===== config.mk =====
export PLATFORM = ihp-sg13g2
export DESIGN_NAME = instruction_queue_register
export DESIGN_NICKNAME = d
export VERILOG_FILES = /design/src/rtl/ir_pkg.sv /design/src/rtl/ir_field_decode.sv /design/src/rtl/instruction_queue_register.sv
export SDC_FILE = /design/constraint.sdc
export NUM_CORES = 1
export LEC_CHECK = 0
export ABC_AREA = 1
export BUFFER_PORTS_ARGS = -buffer_cell sg13g2_buf_2
export CAP_MARGIN = 20
export CORE_ASPECT_RATIO = 2
export CORE_MARGIN = 18
export CORE_UTILIZATION = 52
export DETAILED_ROUTE_END_ITERATION = 16
export PLACE_DENSITY_LB_ADDON = 0.12
export SLEW_MARGIN = 20
export SYNTH_ARGS = -nofsm -noshare
export SYNTH_HDL_FRONTEND = slang
export SYNTH_SLANG_ARGS = --single-unit

===== constraint.sdc =====
create_clock -name CLK -period 1.56 [get_ports CLK]
set_input_delay 0.078 -clock CLK [delete_from_list [all_inputs] [get_ports CLK]]
set_output_delay 0.078 -clock CLK [all_outputs]
set_load 0.02 [all_outputs]

===== src/rtl/ir_pkg.sv =====
// ir_pkg: shared constants for the instruction queue register.
//   - imm_mode encodings IMM_RAW / IMM_SEXT / IMM_ZEXT / IMM_BR
//   - default widths and field offsets (derived from OPC_W and REG_W)
//   - helper functions that compute field offsets for any OPC_W/REG_W
package ir_pkg;

   localparam logic [1:0] IMM_RAW  = 2'b00;   // raw instruction word, zero-extended
   localparam logic [1:0] IMM_SEXT = 2'b01;   // imm field, sign-extended
   localparam logic [1:0] IMM_ZEXT = 2'b10;   // imm field, zero-extended
   localparam logic [1:0] IMM_BR   = 2'b11;   // imm field, sign-extended, shifted left 1

   localparam int IR_INSTR_W = 16;
   localparam int IR_OPC_W   = 7;
   localparam int IR_REG_W   = 3;
   localparam int IR_IMM_W   = 16;
   localparam int IR_DEPTH   = 4;

   function automatic int ir_regb_lo(input int opc_w);
      return opc_w;
   endfunction

   function automatic int ir_rega_lo(input int opc_w, input int reg_w);
      return opc_w + reg_w;
   endfunction

   // The immediate field starts where RegA starts (it overlaps RegA).
   function automatic int ir_immf_lo(input int opc_w, input int reg_w);
      return opc_w + reg_w;
   endfunction

   localparam int IR_REGB_LO = ir_regb_lo(IR_OPC_W);
   localparam int IR_REGA_LO = ir_rega_lo(IR_OPC_W, IR_REG_W);
   localparam int IR_IMMF_LO = ir_immf_lo(IR_OPC_W, IR_REG_W);

endpackage


===== src/rtl/ir_field_decode.sv =====
// ir_field_decode: combinational decode of the queue head word.
// Ports:
//   i_head      in  INSTR_W  head instruction word
//   i_valid     in  1        head entry present; all outputs are 0 when low
//   i_imm_mode  in  2        immediate extension select (see ir_pkg)
//   o_control   out OPC_W    opcode+func field
//   o_rega      out REG_W    register A field
//   o_regb      out REG_W    register B field
//   o_regd      out REG_W    destination (same field as RegA)
//   o_imm       out IMM_W    extended immediate
module ir_field_decode
   import ir_pkg::*;
#(
   parameter int INSTR_W = IR_INSTR_W,
   parameter int OPC_W   = IR_OPC_W,
   parameter int REG_W   = IR_REG_W,
   parameter int IMM_W   = IR_IMM_W,
   parameter int REGB_LO = IR_REGB_LO,
   parameter int REGA_LO = IR_REGA_LO,
   parameter int IMMF_LO = IR_IMMF_LO
) (
   input  logic [INSTR_W-1:0] i_head,
   input  logic               i_valid,
   input  logic [1:0]         i_imm_mode,
   output logic [OPC_W-1:0]   o_control,
   output logic [REG_W-1:0]   o_rega,
   output logic [REG_W-1:0]   o_regb,
   output logic [REG_W-1:0]   o_regd,
   output logic [IMM_W-1:0]   o_imm
);

   localparam int IMMF_W = INSTR_W - IMMF_LO;

   logic [IMMF_W-1:0] w_immf;
   logic [IMM_W-1:0]  w_raw;
   logic [IMM_W-1:0]  w_sext;
   logic [IMM_W-1:0]  w_zext;
   logic [IMM_W-1:0]  w_br;

   assign w_immf = i_head[INSTR_W-1:IMMF_LO];
   assign w_raw  = IMM_W'(i_head);
   assign w_sext = {{(IMM_W-IMMF_W){w_immf[IMMF_W-1]}}, w_immf};
   assign w_zext = {{(IMM_W-IMMF_W){1'b0}}, w_immf};
   // Branch offset: sign-extended field scaled by 2, bit 0 forced low.
   assign w_br   = {w_sext[IMM_W-2:0], 1'b0};

   always_comb begin
      o_control = '0;
      o_rega    = '0;
      o_regb    = '0;
      o_regd    = '0;
      o_imm     = '0;
      if (i_valid) begin
         o_control = i_head[OPC_W-1:0];
         o_regb    = i_head[REGB_LO +: REG_W];
         o_rega    = i_head[REGA_LO +: REG_W];
         o_regd    = i_head[REGA_LO +: REG_W];
         case (i_imm_mode)
            IMM_RAW:  o_imm = w_raw;
            IMM_SEXT: o_imm = w_sext;
            IMM_ZEXT: o_imm = w_zext;
            default:  o_imm = w_br;
         endcase
      end
   end

endmodule


===== src/rtl/instruction_queue_register.sv =====
// instruction_queue_register: DEPTH-entry instruction FIFO between fetch and
// decode, with valid/ready handshakes on both sides and a decoded head entry.
// Optional feature macro: IR_FLUSH_EN (adds input_IR_flush, synchronous clear).
// Ports:
//   CLK                in  1        clock, rising edge
//   Reset              in  1        asynchronous active-high reset
//   input_IR_valid     in  1        fetch presents an instruction
//   input_IR_ready     out 1        queue can accept (not full)
//   input_IR_Instru    in  INSTR_W  instruction word
//   input_IR_imm_mode  in  2        immediate extension select for the head
//   input_IR_flush     in  1        discard all entries (IR_FLUSH_EN only)
//   Output_IR_valid    out 1        head entry present (not empty)
//   Output_IR_ready    in  1        consumer takes the head entry
//   Output_IR_Control  out OPC_W    opcode+func field of the head
//   Output_IR_RegB     out REG_W    register B field of the head
//   Output_IR_RegA     out REG_W    register A field of the head
//   Output_IR_RegD     out REG_W    destination field (shares RegA bits)
//   Output_IR_Imm      out IMM_W    extended immediate of the head
//   Output_IR_count    out CNT_W    number of entries held
module instruction_queue_register
   import ir_pkg::*;
#(
   parameter int INSTR_W = IR_INSTR_W,
   parameter int OPC_W   = IR_OPC_W,
   parameter int REG_W   = IR_REG_W,
   parameter int IMM_W   = IR_IMM_W,
   parameter int DEPTH   = IR_DEPTH
) (
   input  logic                       CLK,
   input  logic                       Reset,
   input  logic                       input_IR_valid,
   output logic                       input_IR_ready,
   input  logic [INSTR_W-1:0]         input_IR_Instru,
   input  logic [1:0]                 input_IR_imm_mode,
`ifdef IR_FLUSH_EN
   input  logic                       input_IR_flush,
`endif
   output logic                       Output_IR_valid,
   input  logic                       Output_IR_ready,
   output logic [OPC_W-1:0]           Output_IR_Control,
   output logic [REG_W-1:0]           Output_IR_RegB,
   output logic [REG_W-1:0]           Output_IR_RegA,
   output logic [REG_W-1:0]           Output_IR_RegD,
   output logic [IMM_W-1:0]           Output_IR_Imm,
   output logic [$clog2(DEPTH+1)-1:0] Output_IR_count
);

   localparam int PTR_W = $clog2(DEPTH);
   localparam int CNT_W = $clog2(DEPTH+1);

   logic [INSTR_W-1:0] r_mem [DEPTH];
   logic [PTR_W-1:0]   r_wr_ptr;
   logic [PTR_W-1:0]   r_rd_ptr;
   logic [CNT_W-1:0]   r_count;

   logic w_full;
   logic w_empty;
   logic w_push;
   logic w_pop;

   assign w_full  = (r_count == CNT_W'(DEPTH));
   assign w_empty = (r_count == '0);

   // No pass-through: a full queue refuses a push even when a pop is
   // happening in the same cycle.
   assign w_push = input_IR_valid && !w_full;
   assign w_pop  = Output_IR_ready && !w_empty;

   assign input_IR_ready  = !w_full;
   assign Output_IR_valid = !w_empty;
   assign Output_IR_count = r_count;

   always_ff @(posedge CLK or posedge Reset) begin
      if (Reset) begin
         for (int i = 0; i < DEPTH; i++) begin
            r_mem[i] <= '0;
         end
         r_wr_ptr <= '0;
         r_rd_ptr <= '0;
         r_count  <= '0;
      end
`ifdef IR_FLUSH_EN
      else if (input_IR_flush) begin
         // Flush wins over any push/pop in the same cycle.
         r_wr_ptr <= '0;
         r_rd_ptr <= '0;
         r_count  <= '0;
      end
`endif
      else begin
         if (w_push) begin
            r_mem[r_wr_ptr] <= input_IR_Instru;
            r_wr_ptr        <= r_wr_ptr + PTR_W'(1);
         end
         if (w_pop) begin
            r_rd_ptr <= r_rd_ptr + PTR_W'(1);
         end
         case ({w_push, w_pop})
            2'b10:   r_count <= r_count + CNT_W'(1);
            2'b01:   r_count <= r_count - CNT_W'(1);
            default: r_count <= r_count;
         endcase
      end
   end

   ir_field_decode #(
      .INSTR_W (INSTR_W),
      .OPC_W   (OPC_W),
      .REG_W   (REG_W),
      .IMM_W   (IMM_W),
      .REGB_LO (ir_regb_lo(OPC_W)),
      .REGA_LO (ir_rega_lo(OPC_W, REG_W)),
      .IMMF_LO (ir_immf_lo(OPC_W, REG_W))
   ) u_decode (
      .i_head     (r_mem[r_rd_ptr]),
      .i_valid    (!w_empty),
      .i_imm_mode (input_IR_imm_mode),
      .o_control  (Output_IR_Control),
      .o_rega     (Output_IR_RegA),
      .o_regb     (Output_IR_RegB),
      .o_regd     (Output_IR_RegD),
      .o_imm      (Output_IR_Imm)
   );

endmodule


After elaboration in Yosys (flattened, before gate mapping). Cells that the tools add are included.

Flip-flop bits (word level): 71. Input bits: 22. Output and inout bits: 37. Logic and storage cells: 41.

Add/sub/neg operators: 4. $lt $le $gt $ge: 3. Eq/ne operators: 5. Multiplexer cells: 12. Bitwise gates (word level): 2. Reductions and logical operators: 8.

Operators with widths (number): 64-bit bitwise mux (1); 16-bit two-way mux (4); 16-bit one-hot mux with 3 select lines (1); 16-bit binary-select mux with 2-bit select (1); 16-bit demux with 2-bit select (1); 7-bit two-way mux (1); 3-bit >= comparator, second input constant (2); 3-bit two-way mux (2); 2-bit NOT with 3-bit output (2); 3-bit one-hot mux with 2 select lines (1); 2-bit by 1-bit adder with 2-bit output, second input constant (2); 2-bit by 1-bit == test with 1-bit output, second input constant (2); 2-bit == test, second input constant (2); 3-bit by 1-bit adder with 3-bit output, second input constant (1); 3-bit == test, second input constant (1); 1-bit logical AND (3); 3-bit zero test (1); 3-bit by 1-bit less-than comparator with 1-bit output, second input constant (1); 3-bit by 1-bit subtractor with 3-bit output, second input constant (1); 1-bit zero test (2); 2-bit zero test (1); 2-bit nonzero test (1).

Logic depth before layout (Yosys ltp). Gate-level depths: netlist of the first run.

Word-level depth: 6. Mapped depth: 9. Mapped depth without buffers: 8.

Modules after synthesis. From an unflattened synthesis of the first run, not the netlist that was laid out.

Cell total of the unflattened synthesis: 439. Area, all modules: 6732.5 um^2.

By module, submodules not included: instruction_queue_register (times used 1, cells each 360, area an instance 6103.0 um^2, seq. area each 3478.2 um^2); ir_field_decode (times used 1, cells each 79, area an instance 629.5 um^2, seq. area each 0.0 um^2).

Least setup slack after synthesis of the first run. No wires, ideal clock.

Path type: reg-to-reg. Start: reg r_count[0], in the netlist Output_IR_count[0]. End: reg r_mem[0] (netlist name). Library setup time: 127 ps. Arrival time: 920 ps. Required time: 1433 ps. Setup slack: 514 ps. Stages on the path, launching flop included: 8. Buffers on the path: 1. Clock period less this slack: 1046 ps. Cell sequence: dfrbpq_1 -> nor2_2 -> nand2_2 -> nand2_2 -> nor2_2 -> nand2_2 -> buf_4 -> o21ai_1.

Longest elaborated chain between the ends: 3.

RTL lines: start, declared (line instruction_queue_register.sv:54) `logic [CNT_W-1:0] r_count;`; start signal, assigned (line instruction_queue_register.sv:99) `2'b10: r_count <= r_count + CNT_W'(1);`; start signal, assigned (line instruction_queue_register.sv:100) `2'b01: r_count <= r_count - CNT_W'(1);`; start signal, assigned (line instruction_queue_register.sv:101) `default: r_count <= r_count;`; 3-bit == test (line instruction_queue_register.sv:61) `assign w_full = (r_count == CNT_W'(DEPTH));`; 1-bit zero test; net input_IR_ready (line instruction_queue_register.sv:32) `output logic input_IR_ready,`; 1-bit logical AND (line instruction_queue_register.sv:66) `assign w_push = input_IR_valid && !w_full;`; end signal, assigned by index (line instruction_queue_register.sv:92) `r_mem[r_wr_ptr] <= input_IR_Instru;`; end, declared (line instruction_queue_register.sv:51) `logic [INSTR_W-1:0] r_mem [DEPTH];`.

The timed path passes the listed nets, and every way through them passes these cells. A chain may end at the register's enable or synchronous reset.

Worst setup path after layout of the first run.
Start: reg r_count[0], in the netlist Output_IR_count[0]. End: out Output_IR_Imm[7].

Longest elaborated chain between the ends: 2.

RTL lines: 3-bit zero test (line instruction_queue_register.sv:62) `assign w_empty = (r_count == '0);`; 16-bit two-way mux (line ir_field_decode.sv:53) `if (i_valid) begin`; end, declared (line instruction_queue_register.sv:44) `output logic [IMM_W-1:0] Output_IR_Imm,`.

No other way between the ends.

==> reports/metrics.cfg, run 1 <==
[global_routing]
overflow = 0
grt_antenna_before_repair = 0
grt_pass1_vias = 3436
grt_pass1_wl_mm = 22.8
grt_usage_pct = 9.12
grt_max_degree = 17

[setup_path]
end_kind = output port
critPathMaxStageDelay_ns = 0.24
r2r_slack_ns = 0.18
r2r_end = r_mem[7]
crit_top_cell = buf_2
crit_slowest_cell = dfrbpq_1
crit_chain = nor2_2, nand2_2, nand3_1, nand2b_2, buf_2, nand2_1, buf_2
cp.arrival_ns = 1.36
reg2reg_from = Output_IR_count[0]
critical_path.max_fanout = 8
reg2reg_depth = 9
cp.required_ns = 1.48
cp-start-kind = register
critPathKind = register to output port

[floorplanning]
die_w_um = 117
fp.dieH_um = 197
dieArea_um2 = 23000
tapCellCount = 0
start_util_pct = 53.0
coreArea_um2 = 12700
rows = 42
ioPinCount = 59

[timing]
setup_viol = 0
rsz0062_at_grt = true
final.period_utilization_pct = 92.4
fmax_mhz = 694
final-hold-violation-count = 0
slew_headroom_pct = 88.4
tightest_slew_ns = 0.290
finClkSkew_ns = 0.0108
period_minus_slack_ns = 1.44
maxSlewViolCount = 0
hold_slack_ns = 0.0153
drv_fanout = 1

[clock_network]
path_clk_slew_ns = 0.03
cts_tree = built
htreeDepth = 4
cts_sinks = 71
cts_buffer_depth = 2
numCtsBuffers = 17
clock-root-buffer = buf_8
clkLatencyLatePin_ns = 0.30

[synth]
yosysTopAreaCellShare_pct = 51.6
synthTopCellsByArea = dfrbpq_1, nand2_1, o21ai_1
yosysWarnings = 1
yosysSeqAreaShare_pct = 51.6
synth-main-ff-cell = dfrbpq_1
mappedNetlistNets = 481
synth_top_area_cell = dfrbpq_1
syn_inst = 459
synth_cell_type_count = 24
synth_area_um2 = 6750
syn_area_per_cell_um2 = 14.7
synth-seq-cells = 71

[detailed_routing]
wl_metal2_mm = 8.17
firstDrtPassIters = 4
routed_wl_mm = 14.6
dr_total_vias = 3485
wl_per_cell_um = 25.5
drtIter0Drc = 227
ant_nets = 0
wl_metal4_um = 809
drcViolationCount = 0
via_per_inst = 6.09
route.metal3.wl_mm = 5.60

[min_path]
hp-class = input pin to register
holdPathStages = 3
hold_end = r_wr_ptr[0]
hp-start = input_IR_valid

[placement]
placed_area_um2 = 7400
io_buffers = 58
routabilityCongestion = 0.549
dp_hpwl_mm = 11.5

[run]
maxCapViolCount = 0

[layout]
diodes = 0
final_util_pct = 64.7
layout-drive-gt1-share_pct = 17.0
area_growth_pct = 22.1
num-nets-final = 587
design_area_um2 = 8230

[power]
irDropWorstVdd_mv = 23.1
powerDensity_nw_per_um2 = 1150
total_leakage_power_nw = 332
power_mw = 9.47

[outcome]
violations = max-fanout violations
outcome = complete, but fails checks

[logic make-up (layout without fill, tap and decap cells)]
family	after synthesis	in the layout	synth area share, %
DFF	71	71	51.6
xor gates and xnor gates	7	7	1.51
buffers and inverters	69	182	7.91
and+or+nand+nor	214	214	25.8
AOI/OAI and AO/OA	98	98	13.3
[per-stage QoR]
stage                     worst slack [ns]  instances  TNS [ns]
final                                0.119        572         0
after global routing               -0.0191        572   -0.0191
after CTS                           0.0194        572         0
after detailed placement             0.200        545         0
after global placement               0.230        545         0
after floorplan                     0.0364        459         0
[power breakdown]
group          switching (mW)  total, mW  internal, mW
Sequential              0.351       3.99          3.63
Clock                   0.635       2.18          1.55
Combinational            2.06       3.30          1.25
Total                    3.04       9.47          6.43
[cell usage after synthesis (3+ instances only)]
master and count:
buf_1 9, nand2_1 128, inv_1 39, nand3b_1 3, o21ai_1 78, nor2_1 8
nand2_2 5, nand3_1 40, dfrbpq_1 71, a21oi_1 19, buf_4 7, buf_2 11
nand2b_1 21, xnor2_1 5
[sequential cells by signal, indices dropped and copies added (netlist names)]
name,flops
r_mem,64
r_rd_ptr,2
Output_IR_count,3
r_wr_ptr,2
[repair_timing]
item,CTS,global route
setup buffers,0,0
hold endpoints to repair,2,0
pin swaps,0,1
hold buffers,1,0
setup endpoints to repair,1,15
gates resized for setup,2,6
[critical path, delay by kind of cell (launching register included)]
| family | cells | cell delay, ns |
|---|---|---|
| AND/OR/NAND/NOR | 5 | 0.59 |
| buffers and inverters | 2 | 0.24 |
| flip-flops | 1 | 0.24 |
[worst max path at each step]
stage	start	to	cells past startpoint
2_1_floorplan	Reset	Output_IR_count[0]	1
3_3_place_gp	Output_IR_count[0]	r_mem[3]	8
3_5_place_dp	Output_IR_count[0]	r_mem[6]	9
4_1_cts	Output_IR_count[0]	Output_IR_Imm[7]	7
5_1_grt	Output_IR_count[1]	Output_IR_Imm[7]	7
6_report	Output_IR_count[0]	Output_IR_Imm[7]	7
[placed cells by master, fill, tap and decap left out, drive strengths merged, types with 2 or more instances in the layout]
master,n
a21oi,20
and2,2
and3,2
buf,132
dfrbpq,71
inv,49
nand2,133
nand2b,22
nand3,40
nand3b,3
nor2,10
o21ai,78
xnor2,5
xor2,2
[routing by layer]
layer / vias up / global-route usage [%] / share of wire (%)
Metal2: 1622 / 25.8 / 56
Metal4: 2 / 0.268 / 5.5
Metal1: 1765 / - / -
Metal3: 96 / 12.3 / 38
Metal5: - / 0 / 0.048
[cell type report]
cell class | count | area, µm²
Fill cell | 689 | 4490
Sequential cell | 71 | 3480
Multi-Input combinational cell | 319 | 2750
Timing Repair Buffer | 116 | 989
Clock buffer | 17 | 749
Inverter | 40 | 221
Clock inverter | 9 | 49.0
Note: power is estimated with default switching activity, not from simulation.
==> run 2, diff against run 1 <==
--- a/config.mk
+++ b/config.mk
@@ -8,9 +8,11 @@
 export ABC_AREA = 1
 export BUFFER_PORTS_ARGS = -buffer_cell sg13g2_buf_2
 export CAP_MARGIN = 20
+export CELL_PAD_IN_SITES_DETAIL_PLACEMENT = 1
+export CELL_PAD_IN_SITES_GLOBAL_PLACEMENT = 2
 export CORE_ASPECT_RATIO = 2
 export CORE_MARGIN = 18
-export CORE_UTILIZATION = 52
+export CORE_UTILIZATION = 33
 export DETAILED_ROUTE_END_ITERATION = 16
 export PLACE_DENSITY_LB_ADDON = 0.12
 export SLEW_MARGIN = 20
==> run 2 against run 1 <==
The run still ends with max-fanout violations unresolved. Final cell count increased by 2.4%. Design area grew 2.4%. Fmax decreased by 3.1%. Register-to-register slack worse by 0.07 ns. Worst hold slack better by 0.0066 ns. Largest cell class unchanged. Largest power group unchanged.
==> reports/metrics.cfg, run 2 (same netlist as run 1, synthesis figures left out) <==
[min_path]
hold_end = r_mem[24]
holdPathStages = 3
hp-class = input pin to register
hp-start = input_IR_Instru[8]

[timing]
setup_viol = 0
maxSlewViolCount = 0
period_minus_slack_ns = 1.49
finClkSkew_ns = 0.00653
final.period_utilization_pct = 95.3
tightest_slew_ns = 0.361
fmax_mhz = 672
slew_headroom_pct = 85.6
final-hold-violation-count = 0
drv_fanout = 1

[layout]
design_area_um2 = 8430
final_common_cell = nand2_1
regMostFlops = r_mem
layout-drive-gt1-share_pct = 19.1
area_growth_pct = 24.9
num-nets-final = 601
regArea_um2 = 3480
fill_cells = 1455
final_cell_mix = nand2_1, o21ai_1, dfrbpq_1, buf_2
largest_register_ffs = 64
fin_cells = 586
multi_input_area_um2 = 2750
diodes = 0

[placement]
io_buffers = 58
routabilityCongestion = 0.528
placed_area_um2 = 7410
dp.cells = 546
dp_hpwl_mm = 13.3

[setup_path]
r2r_end = r_mem[7]
reg2reg_from = Output_IR_count[0]
r2r_slack_ns = 0.11
crit_top_cell = buf_1
critPathKind = register to output port
critical_path.max_fanout = 7
crit_slowest_cell = dfrbpq_2
reg2reg_depth = 9
cp.required_ns = 1.48
crit_chain = buf_4, nand2_1, nand3_1, nand3_1, buf_1, buf_1, buf_1, a21oi_1, buf_2
cp.arrival_ns = 1.41
end_kind = output port
critPathMaxStageDelay_ns = 0.22
cp-start-kind = register

[floorplanning]
die_w_um = 137
tapCellCount = 0
ioPinCount = 59
dieArea_um2 = 32700
rows = 53
fp.dieH_um = 238
coreArea_um2 = 20200
start_util_pct = 33.4

[outcome]
violations = max-fanout violations
outcome = complete, but fails checks

[detailed_routing]
route.metal3.wl_mm = 6.80
dr_total_vias = 3425
firstDrtPassIters = 4
drtIter0Drc = 126
routed_wl_mm = 17.3
via_per_inst = 5.84
drcViolationCount = 0
ant_nets = 0
wl_metal4_um = 73
wl_metal2_mm = 10.4
wl_per_cell_um = 29.5

[global_routing]
grt_max_degree = 17
grt_usage_pct = 7.35
grt_pass1_wl_mm = 25.7
overflow = 0
grt_antenna_before_repair = 0
grt_pass1_vias = 3525

[power]
sequentialPowerShare_pct = 40.5
p_switching_mw = 3.20
total_leakage_power_nw = 734
pwr-share-comb_pct = 36.8
irDropWorstVdd_mv = 14.7
powerDensity_nw_per_um2 = 1160
switching_share_pct = 32.7
p_int_mw = 6.57
pwr-share-clk_pct = 22.7

[run]
maxCapViolCount = 0

[clock_network]
clock-root-buffer = buf_8
cts_sinks = 71
path_clk_slew_ns = 0.03
cts_tree = built
cts_buffer_depth = 2
numCtsBuffers = 17
clkLatencyLatePin_ns = 0.30
htreeDepth = 4

==> run 2: metrics by stage <==
step	worst slack (ns)	util, %	TNS (ns)	power, mW	hold slack (ns)
3_3_place_gp	0.211	36.7	0	7.33	0.276
5_1_grt	-0.0216	41.7	-0.0629	10.4	0.0130
6_report	0.0729	41.7	0	9.78	0.0219
3_5_place_dp	0.164	36.7	0	7.40	0.279
2_1_floorplan	0.0364	-	0	6.13	0.211
4_1_cts	-0.0214	40.9	-0.0214	9.69	0.00384
==> run 2: worst max path at each step <==
stage	from	to	slack, ns
2_1_floorplan	Reset	Output_IR_count[0]	0.04
3_3_place_gp	Output_IR_count[0]	Output_IR_count[2]	0.21
3_5_place_dp	Output_IR_count[0]	r_mem[57]	0.16
4_1_cts	r_rd_ptr[1]	Output_IR_Imm[4]	-0.02
5_1_grt	r_rd_ptr[0]	Output_IR_Imm[15]	-0.02
6_report	r_rd_ptr[0]	Output_IR_Imm[15]	0.07
==> run 2: critical path, delay by kind of cell, from the launching register on <==
| kind | cells | cell delay, ns |
|---|---|---|
| and+or+nand+nor | 3 | 0.30 |
| buffers and inverters | 5 | 0.52 |
| AOI/OAI and AO/OA | 1 | 0.07 |
| DFF | 1 | 0.22 |
==> run 2: metal layers <==
metal | track usage [%] | vias up | share of wire, %
Metal3 | 10.1 | 20 | 39
Metal5 | 0 | - | 0
Metal2 | 20.7 | 1616 | 60
Metal1 | - | 1789 | -
Metal4 | 0 | 0 | 0.42
==> run 2: timing repair <==
item                                    in CTS  in global routing
resized for setup                            5                 15
cloned                                       0                  0
hold buffers                                 1                  2
pin swaps                                    1                  6
endpoints found under the setup margin      12                 19
setup buffers                                1                 10
endpoints found under the hold margin        2                  2
==> run 2: layout make-up <==
class	instances	share of cell area, %
inverters	40	2.60
multi-input cells	319	32.6
clock buffers	17	8.89
flip-flops and latches	71	41.3
repair buffers	130	14.0
clock inverters	9	0.581
==> run 2: power groups by stage <==
| stage | logic (mW) | registers [mW] | clock network (mW) |
|---|---|---|---|
| detailed placement | 3.42 | 3.98 | 0 |
| global route | 4.01 | 4.03 | 2.33 |
| global placement | 3.36 | 3.97 | 0 |
| CTS | 3.48 | 3.97 | 2.25 |
| finish | 3.60 | 3.96 | 2.21 |
| floorplan | 2.24 | 3.89 | 0 |
==> run 3, diff against run 2 <==
--- a/config.mk
+++ b/config.mk
@@ -5,14 +5,13 @@
 export SDC_FILE = /design/constraint.sdc
 export NUM_CORES = 1
 export LEC_CHECK = 0
-export ABC_AREA = 1
 export BUFFER_PORTS_ARGS = -buffer_cell sg13g2_buf_2
 export CAP_MARGIN = 20
 export CELL_PAD_IN_SITES_DETAIL_PLACEMENT = 1
 export CELL_PAD_IN_SITES_GLOBAL_PLACEMENT = 2
 export CORE_ASPECT_RATIO = 2
 export CORE_MARGIN = 18
-export CORE_UTILIZATION = 33
+export CORE_UTILIZATION = 37
 export DETAILED_ROUTE_END_ITERATION = 16
 export PLACE_DENSITY_LB_ADDON = 0.12
 export SLEW_MARGIN = 20
==> constraint.sdc (replaced) <==
create_clock -name CLK -period 1.2 [get_ports CLK]
set_input_delay 0.06 -clock CLK [delete_from_list [all_inputs] [get_ports CLK]]
set_output_delay 0.06 -clock CLK [all_outputs]
set_load 0.02 [all_outputs]
==> run 3 against run 2 <==
The flow finishes with violations (max-fanout violations, negative setup slack). Power rose by 43%. Final cell count fell by 31%. Clock skew rose by 0.00089 ns. Via count fell by 26%. First-iteration DRC count fell by 14%. Synthesized cell count fell by 42%. Worst setup slack got worse by 0.15 ns. Non-clock buffer count rose by 1. Register-to-register slack got worse by 0.03 ns. Utilization rose by 10 points. Highest routed layer unchanged.
==> reports/metrics.cfg, run 3 <==
[setup_path]
cp.arrival_ns = 1.22
cp-start-kind = register
crit_slowest_cell = mux4_1
end_kind = output port
critPathMaxStageDelay_ns = 0.28
critPathKind = register to output port
cp.required_ns = 1.14
crit_top_cell = buf_1
critical_path.max_fanout = 4
crit_chain = buf_4, mux4_1, buf_1, buf_1, and2_1, buf_2
reg2reg_depth = 6

[synth]
post-synth-top-count-cell = dfrbpq_1
synth-main-ff-cell = dfrbpq_1
synth_area_um2 = 6380
synth-seq-cells = 71
yosysTopAreaCellShare_pct = 54.5
syn_area_per_cell_um2 = 23.8
syn_inst = 268
mappedNetlistNets = 290
yosysSeqAreaShare_pct = 54.5
synth_cell_type_count = 30
ys_top_cells_by_count = dfrbpq_1, mux2_1, a21oi_1
yosysWarnings = 1
synthTopCellsByArea = dfrbpq_1, mux2_1, mux4_1
synth_top_area_cell = dfrbpq_1

[timing]
slew_headroom_pct = 88.3
maxSlewViolCount = 0
fmax_mhz = 781
final-hold-violation-count = 0
rsz0062_at_grt = true
period_minus_slack_ns = 1.28
final.period_utilization_pct = 107
tightest_slew_ns = 0.294
drv_fanout = 1
finClkSkew_ns = 0.00743
finalSetupTns_ns = -0.783
setup_viol = 18
setup_ws_ns = -0.0806

[floorplanning]
tapCellCount = 0
ioPinCount = 59
die_w_um = 129
start_util_pct = 38.2
coreArea_um2 = 16700
fp.dieH_um = 222
rows = 48
dieArea_um2 = 28600

[layout]
regMostFlops = r_mem
fin_cells = 407
multi_input_area_um2 = 2730
final_cell_mix = dfrbpq_1, mux2_1, buf_2
largest_register_ffs = 64
diodes = 0
regArea_um2 = 3490
area_growth_pct = 36.4
final_common_cell = dfrbpq_1
layout-drive-gt1-share_pct = 34.6
num-nets-final = 422
final_util_pct = 52.0
fill_cells = 1007

[detailed_routing]
wl_metal4_um = 114
ant_nets = 0
drcViolationCount = 0
route.metal3.wl_mm = 5.76
wl_metal2_mm = 8.04
dr_total_vias = 2546
wl_per_cell_um = 34.2
firstDrtPassIters = 4
via_per_inst = 6.26
routed_wl_mm = 13.9
drtIter0Drc = 108

[placement]
io_buffers = 58
dp.cells = 348
dp_hpwl_mm = 10.6
routabilityCongestion = 0.501

[power]
power_mw = 14.0
irDropWorstVdd_mv = 9.21
total_leakage_power_nw = 553
powerDensity_nw_per_um2 = 1610

[min_path]
holdPathStages = 3
hp-class = input pin to register

[global_routing]
grt_pass1_wl_mm = 21.0
grt_antenna_before_repair = 0
grt_usage_pct = 7.00
grt_max_degree = 17
overflow = 0
grt_pass1_vias = 2849

[clock_network]
clock-root-buffer = buf_8
cts_sinks = 71
cts_buffer_depth = 2
numCtsBuffers = 17
htreeDepth = 4
clkLatencyLatePin_ns = 0.29
path_clk_slew_ns = 0.03
cts_tree = built

[outcome]
outcome = complete, but fails checks
violations = max-fanout violations, negative setup slack

[run]
maxCapViolCount = 0

[run 3: kinds of logic (layout without fill, tap and decap cells)]
kind of cell | count (synthesis) | after routing | synth area share [%]
buffers and inverters | 26 | 165 | 4.21
multiplexers | 80 | 80 | 27.9
XOR/XNOR | 4 | 4 | 0.910
flip-flops | 71 | 71 | 54.5
AO/OA/AOI/OAI | 36 | 36 | 5.32
AND/OR/NAND/NOR | 51 | 51 | 7.11
[run 3: metrics by stage]
| step | setup WS [ns] | instance area [µm²] | hold slack, ns |
|---|---|---|---|
| floorplan | 0.00670 | 6380 | 0.175 |
| CTS | -0.109 | 8490 | 0.0204 |
| finish | -0.0806 | 8700 | 0.0399 |
| global placement | 0.0257 | 7050 | 0.276 |
| detailed placement | 0.0243 | 7050 | 0.280 |
| global route | -0.172 | 8700 | 0.0282 |
[run 3: layout make-up]
type / count / area share, %
timing repair buffer: 131 / 18.8
clock buffer: 17 / 8.61
clock inverter: 9 / 0.563
inverter: 8 / 0.605
sequential: 71 / 40.1
multi-input combinational: 171 / 31.4
[run 3: path summary, 6_finish.rpt]
| kind | from | to | slack, ns |
|---|---|---|---|
| max | r_rd_ptr[1] | Output_IR_Control[5] | -0.08 |
| min | Output_IR_ready | r_rd_ptr[0] | 0.04 |
| max reg2reg | Output_IR_count[1] | r_mem[47] | 0.08 |
| min reg2reg | r_mem[1] | r_mem[1] | 0.32 |
| max in group asynchronous | Reset | r_mem[35] | 0.69 |
| min in group asynchronous | Reset | r_mem[62] | 0.18 |
[run 3: power by group]
group | total (mW) | internal (mW) | switching, mW
registers | 5.32 | 4.86 | 0.467
logic | 5.87 | 3.38 | 2.49
clock network | 2.82 | 2.01 | 0.810
total | 14.0 | 10.2 | 3.77
[run 3: timing repair]
item / 4_1_cts / 5_1_grt
resized for setup: 45 / 19
pin swaps: 12 / 7
endpoints found under the setup margin: 33 / 32
setup buffers: 9 / 8
endpoints found under the hold margin: 57 / 0
hold buffers: 16 / 0
[run 3: layer usage]
metal,global-route usage (%),share of wire [%],vias up
Metal5,0,0,-
Metal4,0,0.82,0
Metal3,10.4,41,12
Metal2,18.4,58,1211
Metal1,-,-,1323
[run 3: worst max-delay path, delay by kind of cell (launching register included)]
| family | cells | cell delay [ns] |
|---|---|---|
| buf+inv | 4 | 0.37 |
| mux | 1 | 0.28 |
| flops | 1 | 0.21 |
| simple gates | 1 | 0.07 |
